===== src/rtl/ib_vnu3_f0_lut_loader.sv =====
// -----------------------------------------------------------------------------
// ib_vnu3_f0_lut_loader
//
// Write-side feeder for the VNU3 F0 stage's shared IB-VNU LUT RAM. A load
// rewrites one multi-frame half of the RAM (PAGE_NUM entries) from a stream of
// LUT entries while the other half keeps serving reads.
//
// Handshake: a beat transfers in a cycle where lut_valid_in && lut_ready_out
// are both high at the rising edge of write_clk. The producer may hold or drop
// lut_valid_in freely; lut_ready_out is high only while the FSM is in LOAD.
//
// Optional feature: define IB_LUT_LOADER_CHECKSUM_EN to add the lut_checksum
// output (XOR of every entry written in the current load).
//
// Ports:
//   write_clk                  clock
//   rstn                       asynchronous active-low reset
//   load_start / load_frame    start a load into frame half load_frame
//   load_abort                 terminate an active load
//   lut_data_in/lut_valid_in   entry stream in
//   lut_ready_out              loader accepts a beat this cycle
//   page_addr_ram_replicate_0/1, ram_write_data_0/1, ib_ram_we
//                              registered RAM write port (both replicates)
//   loader_busy, load_done     status; load_done pulses with the final write
//   loader_err                 sticky protocol error (load_start while busy)
//   lut_checksum               (optional) XOR of entries written this load
//   dbg_state                  current FSM state for observation
// -----------------------------------------------------------------------------
module ib_vnu3_f0_lut_loader #(
   parameter int QUAN_SIZE     = 3,
   parameter int ENTRY_ADDR    = 5,
   parameter int LUT_PORT_SIZE = 3,
   parameter int BANK_NUM      = 1
) (
   input  logic                              write_clk,
   input  logic                              rstn,
   input  logic                              load_start,
   input  logic                              load_frame,
   input  logic                              load_abort,
   input  logic [LUT_PORT_SIZE*BANK_NUM-1:0] lut_data_in,
   input  logic                              lut_valid_in,
   output logic                              lut_ready_out,
   output logic [ENTRY_ADDR-1:0]             page_addr_ram_replicate_0,
   output logic [ENTRY_ADDR-1:0]             page_addr_ram_replicate_1,
   output logic [LUT_PORT_SIZE*BANK_NUM-1:0] ram_write_data_0,
   output logic [LUT_PORT_SIZE*BANK_NUM-1:0] ram_write_data_1,
   output logic                              ib_ram_we,
   output logic                              loader_busy,
   output logic                              load_done,
   output logic                              loader_err,
`ifdef IB_LUT_LOADER_CHECKSUM_EN
   output logic [LUT_PORT_SIZE*BANK_NUM-1:0] lut_checksum,
`endif
   output logic [1:0]                        dbg_state
);

   localparam int DW       = LUT_PORT_SIZE * BANK_NUM;
   localparam int CW       = ENTRY_ADDR - 1;
   localparam int PAGE_NUM = 2 ** CW;
   localparam logic [CW-1:0] LAST_PAGE = CW'(PAGE_NUM - 1);

   // Message width does not shape the write path; it only has to be sane.
   if (QUAN_SIZE < 1 || LUT_PORT_SIZE < 1 || BANK_NUM < 1 || ENTRY_ADDR < 2) begin : g_param_check
      $error("ib_vnu3_f0_lut_loader: illegal parameter set");
   end

   typedef enum logic [1:0] {
      S_IDLE = 2'd0,
      S_LOAD = 2'd1,
      S_DONE = 2'd2
   } state_t;

   state_t            state_q, state_d;
   logic [CW-1:0]     cnt_q, cnt_d;
   logic              frame_q, frame_d;
   logic              err_q, err_d;
   logic              we_q, we_d;
   logic [ENTRY_ADDR-1:0] addr_q, addr_d;
   logic [DW-1:0]     data_q, data_d;
   logic              ready_q, busy_q, done_q;
   logic [DW-1:0]     chk_q, chk_d;
   logic              accept;

   // ready_q mirrors state_q == S_LOAD, so this is the handshake condition.
   assign accept = lut_valid_in && ready_q;

   always_comb begin
      state_d = state_q;
      cnt_d   = cnt_q;
      frame_d = frame_q;
      err_d   = err_q;
      we_d    = 1'b0;
      addr_d  = addr_q;
      data_d  = data_q;
      chk_d   = chk_q;
      case (state_q)
         S_IDLE: begin
            if (load_start) begin
               frame_d = load_frame;
               cnt_d   = '0;
               chk_d   = '0;
               state_d = S_LOAD;
            end
         end
         S_LOAD: begin
            if (load_start) err_d = 1'b1;
            if (load_abort) begin
               // Abort wins over a same-cycle beat: the beat is dropped unwritten.
               state_d = S_IDLE;
               cnt_d   = '0;
            end else if (accept) begin
               we_d   = 1'b1;
               addr_d = {frame_q, cnt_q};
               data_d = lut_data_in;
               chk_d  = chk_q ^ lut_data_in;
               if (cnt_q == LAST_PAGE) begin
                  state_d = S_DONE;
                  cnt_d   = '0;
               end else begin
                  cnt_d = cnt_q + 1'b1;
               end
            end
         end
         S_DONE: begin
            if (load_start) err_d = 1'b1;
            state_d = S_IDLE;
         end
         default: begin
            state_d = S_IDLE;
         end
      endcase
   end

   always_ff @(posedge write_clk or negedge rstn) begin
      if (!rstn) begin
         state_q <= S_IDLE;
         cnt_q   <= '0;
         frame_q <= 1'b0;
         err_q   <= 1'b0;
         we_q    <= 1'b0;
         addr_q  <= '0;
         data_q  <= '0;
         chk_q   <= '0;
         ready_q <= 1'b0;
         busy_q  <= 1'b0;
         done_q  <= 1'b0;
      end else begin
         state_q <= state_d;
         cnt_q   <= cnt_d;
         frame_q <= frame_d;
         err_q   <= err_d;
         we_q    <= we_d;
         addr_q  <= addr_d;
         data_q  <= data_d;
         chk_q   <= chk_d;
         // Status outputs are registered decodes of the next state.
         ready_q <= (state_d == S_LOAD);
         busy_q  <= (state_d == S_LOAD);
         done_q  <= (state_d == S_DONE);
      end
   end

   assign lut_ready_out             = ready_q;
   assign loader_busy               = busy_q;
   assign load_done                 = done_q;
   assign loader_err                = err_q;
   assign ib_ram_we                 = we_q;
   assign page_addr_ram_replicate_0 = addr_q;
   assign page_addr_ram_replicate_1 = addr_q;
   assign ram_write_data_0          = data_q;
   assign ram_write_data_1          = data_q;
   assign dbg_state                 = state_q;

`ifdef IB_LUT_LOADER_CHECKSUM_EN
   assign lut_checksum = chk_q;
`else
   // Without the checksum output the accumulator has no observer and is
   // optimised away; this keeps it referenced for lint.
   logic unused_chk;
   assign unused_chk = ^chk_q;
`endif

endmodule


===== config.mk =====
export PLATFORM = asap7
export DESIGN_NAME = ib_vnu3_f0_lut_loader
export DESIGN_NICKNAME = d
export VERILOG_FILES = /design/src/rtl/ib_vnu3_f0_lut_loader.sv
export SDC_FILE = /design/constraint.sdc
export NUM_CORES = 1
export LEC_CHECK = 0
export ABC_AREA = 1
export BUFFER_PORTS_ARGS = -buffer_cell BUFx2_ASAP7_75t_R
export CAP_MARGIN = 10
export CORE_MARGIN = 1
export CORE_UTILIZATION = 37
export CORNER = TC
export DETAILED_ROUTE_END_ITERATION = 6
export SETUP_SLACK_MARGIN = 5.0
export SYNTH_ARGS = -nofsm -noshare
export SYNTH_HDL_FRONTEND = slang
export SYNTH_SLANG_ARGS = --single-unit

===== constraint.sdc =====
# times in ps, capacitances in fF
create_clock -name write_clk -period 225 [get_ports write_clk]
set_input_delay 22.5 -clock write_clk [delete_from_list [all_inputs] [get_ports write_clk]]
set_output_delay 22.5 -clock write_clk [all_outputs]
set_load 3 [all_outputs]

==> results of run 1 <==
[metal layers]
| layer | vias to the layer above | GRT usage |
|---|---|---|
| M7 | - | 0 |
| M6 | 0 | 0 |
| M5 | 0 | 0.03157 |
| M4 | 28 | 0.01597 |
| M3 | 49 | 0.08858 |
| M2 | 490 | 0.09274 |
| M1 | 384 | - |
[logic make-up (layout without fill, tap and decap cells)]
group                  count (synthesis)  after routing  share of synthesized area
flip-flops                            17             17                     0.4456
AO/OA/AOI/OAI                         17             17                     0.1310
XOR/XNOR                               2              2                    0.02218
other                                  1             17                   0.003024
buffers and inverters                 36             74                     0.1643
AND/OR/NAND/NOR                       30             30                     0.2339
[how the worst max path moves through the flow]
stage          cells past startpoint  slack, ps                           end
2_1_floorplan                      7        -17  page_addr_ram_replicate_0[4]
3_3_place_gp                       6          1                      cnt_q[3]
3_5_place_dp                       6          3                      cnt_q[3]
4_1_cts                            8          7  page_addr_ram_replicate_0[3]
5_1_grt                            7        0.8  page_addr_ram_replicate_0[0]
6_report                           7          9  page_addr_ram_replicate_0[1]
[final cells by class]
type                    count  area share
tie cells                  17     0.03840
multi-input cells          49      0.2922
flip-flops and latches     17      0.3328
repair buffers             48      0.1913
well taps                  44     0.06627
clock buffers               4     0.02184
inverters                  22     0.05723
[state kept, by name (all words and copies together) (netlist names)]
signal and flops:
dbg_state 1, loader_err 1, frame_q 1, cnt_q 4
ib_ram_we 1, ram_write_data_0 3, page_addr_ram_replicate_0 5, load_done 1
[cells in the final DEF (no fill, tap or decap)]
cell type	count
BUFx6f	1
INVx2	1
BUFx2	41
TIEHIx1	17
XOR2x2	1
AOI21x1	2
NAND3x1	3
AO21x1	3
XNOR2x2	1
NAND2x1	10
BUFx3	9
INVx6	1
INVx1	19
BUFx10	1
AND3x1	1
NOR2x2	3
NAND2x2	6
OAI21x1	12
INVx5	1
DFFASRHQNx1	17
NOR2x1	6
NOR3x1	1
[critical path, delay by kind of cell, from the launching register on]
| family | cells | cell delay, ps |
|---|---|---|
| flip-flops | 1 | 77 |
| AND/OR/NAND/NOR | 4 | 68 |
| AO/OA/AOI/OAI | 1 | 9 |
| buffers and inverters | 2 | 40 |
[power by group]
| group | switching [mW] | leakage (nW) | internal, mW | total (mW) |
|---|---|---|---|---|
| logic | 0.0642 | 10.8 | 0.0414 | 0.106 |
| registers | 0.00642 | 2.67 | 0.0781 | 0.0845 |
| clock network | 0.0288 | 0.512 | 0.0323 | 0.0611 |
[what timing repair did]
action | 4_1_cts | 5_1_grt
endpoints found under the setup margin | 3 | 11
gates resized for setup | 1 | 1
hold buffers | 7 | 0
setup buffers | 0 | 1
endpoints found under the hold margin | 22 | 0
==> impl_metrics.py, run 1 <==
metrics = {
    "status": {
        "status": "finished clean",
    },
    "routing": {
        "viasPerCell": 4.731,
        "wl_per_cell_um": 1.149,
        "vias": 951,
        "wl_m2_um": 83,
        "wl_m3_um": 111,
        "first_pass_iters": 2,
        "top_layer": "M5",
        "totalWireLength_um": 231,
        "wl_m4_um": 14,
        "drc": 0,
        "drtIter0Drc": 19,
        "final_antenna_net_count": 0,
    },
    "yosys": {
        "synth_top_area_frac": 0.4456,
        "syn_area_per_cell_um2": 0.1404,
        "ys_seq_area_frac": 0.4456,
        "yosys_warnings": 1,
        "synth_top_cell_by_area": "DFFASRHQNx1",
        "syn_area_um2": 14.46,
        "synthMostInstantiatedCell": "INVx1",
        "syn_inst": 103,
        "yosys.cell_types.count": 20,
        "ys_seq_elements": 17,
        "synth_ff_type": "DFFASRHQNx1",
        "synth_commonest_cells": "INVx1, DFFASRHQNx1, BUFx2, OAI21x1, NAND2x1",
        "async_flop_share": 1.000,
        "synthTopCellsByArea": "DFFASRHQNx1, OAI21x1, BUFx2, INVx1, NAND2x1",
    },
    "global_routing": {
        "grt.overflow.total": 0,
        "grt_pass1_wl_um": 401,
        "grt_util_all_layers": 0.04632,
        "grt_max_degree": 18,
        "grt_pass1_vias": 984,
    },
    "job": {
        "max_cap_violations": 0,
    },
    "power_and_ir_drop": {
        "vdd_drop_max_mv": 2.884,
        "cellLeakagePower_nw": 13.98,
        "p_per_area_nw_per_um2": 12980,
        "fin_total_pwr_uw": 251.3,
    },
    "min_path": {
        "hp-class": "in2reg",
        "hold_depth": 4,
        "min_to": "ram_write_data_0[1]",
        "hp-start": "lut_data_in[1]",
    },
    "worst_setup_path": {
        "crit_start": "dbg_state[0]",
        "critPathMaxStageDelay_ps": 77,
        "path_class": "reg2reg",
        "critical_path.slowest_cell": "DFFASRHQNx1",
        "cpMostUsedCell": "NAND2x2",
        "crit_required_ps": 251,
        "r2r-start": "dbg_state[0]",
        "r2r-end": "page_addr_ram_replicate_0[1]",
        "cp_max_fo": 13,
        "critPathLaunchType": "flip-flop",
        "rrSetupSlack_ps": 9,
        "rr_worst_depth": 7,
        "cp_cell_sequence": "INVx5 -> NAND2x2 -> NOR2x2 -> NAND2x2 -> BUFx6f -> NAND2x1 -> OAI21x1",
        "cp-end-kind": "flip-flop",
        "arrival_ps": 242,
    },
    "clock_network": {
        "numCtsBuffers": 3,
        "root_buffer": "BUFx2",
        "path_clk_slew_ps": 31,
        "cts_buffer_depth": 2,
        "worstSkewPairLatency_ps": 45,
        "cts_sinks": 17,
        "cts_max_level": 1,
        "cts_tree": "done",
    },
    "timing": {
        "fmaxAchievable_mhz": 4625,
        "setup_violations": 0,
        "tns_ps": 0,
        "finalClockSkew_ps": 3.622,
        "slew_headroom": 0.7589,
        "finalHoldViolations": 0,
        "rsz0062_at_grt": "yes",
        "whs_ps": 7.340,
        "report.final.slew_viol_count": 0,
        "tightest_slew_ps": 77.15,
        "post-route-period-util": 0.9609,
        "fin_ws_ps": 8.801,
        "fin_crit_ps": 216.2,
    },
    "final_layout": {
        "nFillCells": 211,
        "drive_gt1_frac": 0.4204,
        "fin_util": 0.5249,
        "n_antenna_cell": 0,
        "final_area_um2": 19.36,
        "multi_input_area_um2": 5.657,
        "regArea_um2": 6.444,
        "nNetsFinal": 167,
        "area_growth_syn_to_layout_pct": 33.87,
        "fin_cells": 201,
    },
    "floorplan": {
        "start_util": 0.3921,
        "core-area_um2": 36.89,
        "boundaryPins": 32,
        "die_area_um2": 68.10,
        "rows": 22,
        "die_h_um": 8.252,
        "die_x_um": 8.252,
    },
    "place": {
        "dpl.hpwl_um": 192.5,
        "placed_cell_area_um2": 18.27,
        "place_ws_ps": 2.555,
        "gp_congestion": 0.4648,
        "io_buffer_count": 31,
        "placed_cells": 189,
    },
}
Note: power is estimated with default switching activity, not from simulation.
==> run 2: changes to the inputs <==
- ABC_AREA: 1 -> unset
==> run 2 against run 1 <==
  * Hold slack better by 0.65 ps
  * Core utilization down 0.24 points
  * Cell count fell by 9.0%
  * Critical path depth decreased by 1
  * Worst setup slack gained 3.2 ps
  * Combinational power is 40% higher
  * Global-route usage barely moved
  * Final area shrank 11%
  * Synthesized cell count down 11%
  * Register-to-register slack gained 3 ps
  * Clock power hardly changed
  * Highest routed layer unchanged
==> impl_metrics.py, run 2 <==
metrics = {
    "timing": {
        "report.final.slew_viol_count": 0,
        "finalClockSkew_ps": 4.706,
        "finalHoldViolations": 0,
        "tns_ps": 0,
        "fin_crit_ps": 213.0,
        "fmaxAchievable_mhz": 4695,
        "slew_headroom": 0.7747,
        "tightest_slew_ps": 72.10,
        "rsz0062_at_grt": "no",
        "post-route-period-util": 0.9466,
        "setup_violations": 0,
    },
    "worst_setup_path": {
        "crit_required_ps": 258,
        "path_buf_inv": 3,
        "cp_max_fo": 8,
        "crit_family": "flip-flops",
        "crit_cells": 6,
        "critPathLaunchType": "flip-flop",
        "cp-end-kind": "flip-flop",
        "critPathMaxStageDelay_ps": 74,
        "cp_cell_sequence": "INVx4 -> OR4x1 -> BUFx6f -> INVx8 -> AND2x2 -> AO21x1",
        "path_class": "reg2reg",
        "arrival_ps": 246,
        "rr_worst_depth": 6,
        "critical_path.slowest_cell": "DFFASRHQNx1",
    },
    "routing": {
        "drc": 0,
        "wl_m3_um": 99,
        "vias": 870,
        "wl_per_cell_um": 1.191,
        "totalWireLength_um": 218,
        "wl_m2_um": 75,
        "first_pass_iters": 2,
        "wl_m4_um": 29,
        "viasPerCell": 4.754,
        "final_antenna_net_count": 0,
        "drtIter0Drc": 24,
    },
    "yosys": {
        "synthTopCellsByArea": "DFFASRHQNx1, AO21x1, BUFx2, OA21x2, INVx1",
        "synthMostInstantiatedCell": "DFFASRHQNx1",
        "synth_commonest_cells": "DFFASRHQNx1, INVx1, BUFx2, AO21x1, OA21x2",
        "syn_area_per_cell_um2": 0.1403,
        "synth_ff_type": "DFFASRHQNx1",
        "syn_inst": 92,
        "ys_seq_elements": 17,
        "synth_top_area_frac": 0.4994,
        "yosys_warnings": 1,
        "yosys.cell_types.count": 22,
        "ys_seq_area_frac": 0.4994,
        "syn_area_um2": 12.90,
        "async_flop_share": 1.000,
        "synth_top_cell_by_area": "DFFASRHQNx1",
    },
    "clock_network": {
        "cts_tree": "done",
        "cts_buffer_depth": 2,
        "root_buffer": "BUFx2",
        "worstSkewPairLatency_ps": 45,
        "ctsResizeCount": 0,
        "cts_sinks": 17,
        "path_clk_slew_ps": 32,
        "cts_max_level": 1,
        "numCtsBuffers": 3,
    },
    "final_layout": {
        "layout_common_cells": "BUFx2, DFFASRHQNx1, TIEHIx1",
        "nFillCells": 198,
        "area_growth_syn_to_layout_pct": 33.90,
        "final_common_cell": "BUFx2",
        "drive_gt1_frac": 0.4610,
        "nNetsFinal": 151,
        "n_antenna_cell": 0,
        "fin_cells": 183,
        "largest_register_ffs": 5,
    },
    "floorplan": {
        "start_util": 0.3902,
        "die_h_um": 7.905,
        "boundaryPins": 32,
        "die_x_um": 7.905,
        "rows": 21,
        "die_area_um2": 62.49,
        "core-area_um2": 33.07,
    },
    "min_path": {
        "hold_depth": 3,
        "hp-class": "in2reg",
    },
    "power_and_ir_drop": {
        "p_per_area_nw_per_um2": 18720,
        "cellLeakagePower_nw": 12.30,
        "vdd_drop_max_mv": 9.513,
    },
    "job": {
        "max_cap_violations": 0,
    },
    "place": {
        "gp_congestion": 0.4918,
        "dpl.hpwl_um": 172.7,
        "io_buffer_count": 31,
        "placed_cells": 171,
    },
    "global_routing": {
        "grt_pass1_wl_um": 359,
        "grt_pass1_vias": 843,
        "grt_max_degree": 18,
        "grt.overflow.total": 0,
        "grt_util_all_layers": 0.04675,
    },
    "status": {
        "status": "finished clean",
    },
}
run 2: per-layer routing:
layer,global-route usage,part of all wire
M7,0,0
M6,0,0
M5,0.02500,0.064
M4,0.02548,0.13
M3,0.08457,0.45
M2,0.09785,0.34
run 2: path summary, 6_finish.rpt:
check                           slack, ps           start                  end
worst max-delay path                   12       load_done  ram_write_data_0[1]
worst min-delay path                    8  lut_data_in[2]  ram_write_data_0[2]
worst max register to register         12       load_done  ram_write_data_0[1]
worst min register to register         66      loader_err           loader_err
max in group asynchronous             192            rstn             cnt_q[0]
min in group asynchronous               9            rstn  ram_write_data_0[1]
run 2: where the power goes:
group          total [mW]  switching [mW]  internal, mW  leakage (nW)
Sequential          0.114         0.00973         0.104          2.87
Clock              0.0611          0.0288        0.0323         0.512
Combinational       0.148          0.0811        0.0671          8.92
run 2: layout make-up:
class,count,area [um^2],area share
repair inverters,1,0.08748,0.005063
tie cells,17,0.7436,0.04304
flip-flops and latches,17,6.444,0.3730
repair buffers,43,3.310,0.1916
multi-input cells,42,4.155,0.2405
clock buffers,4,0.4228,0.02447
well taps,42,1.225,0.07089
inverters,17,0.8894,0.05148
run 2: timing repair:
item                                    in CTS  in global routing
endpoints found under the setup margin       3                  3
pin swaps                                    0                  1
gates cloned                                 0                  1
hold buffers                                 4                  0
endpoints found under the hold margin       19                  0
setup buffers                                2                  1
run 2: cells by family (layout without fill, tap and decap cells):
logic type / after synthesis / after routing / synth area share
compound gates: 21 / 21 / 0.1616
flops: 17 / 17 / 0.4994
buf+inv: 32 / 65 / 0.1751
simple gates: 20 / 20 / 0.1480
xor+xnor: 1 / 1 / 0.01243
other cells: 1 / 17 / 0.003390
run 2: tightest hold or removal path: stages:
cell    delay [ps]
BUFx2           15
AND2x2          19
AO21x1          17
run 2: stage by stage:
step	util	setup slack, ps	hold slack (ps)	cell area (um^2)	total power [mW]
6_report	0.5225	12.03	7.992	17.28	0.3234
5_1_grt	0.5225	5.556	4.326	17.28	0.3353
4_1_cts	0.5172	7.361	6.170	17.10	0.3265
3_5_place_dp	0.4903	7.552	35.16	16.21	0.2639
3_3_place_gp	0.4903	11.02	34.73	16.21	0.2630
2_1_floorplan	-	2.516	1.337	13.60	0.2312
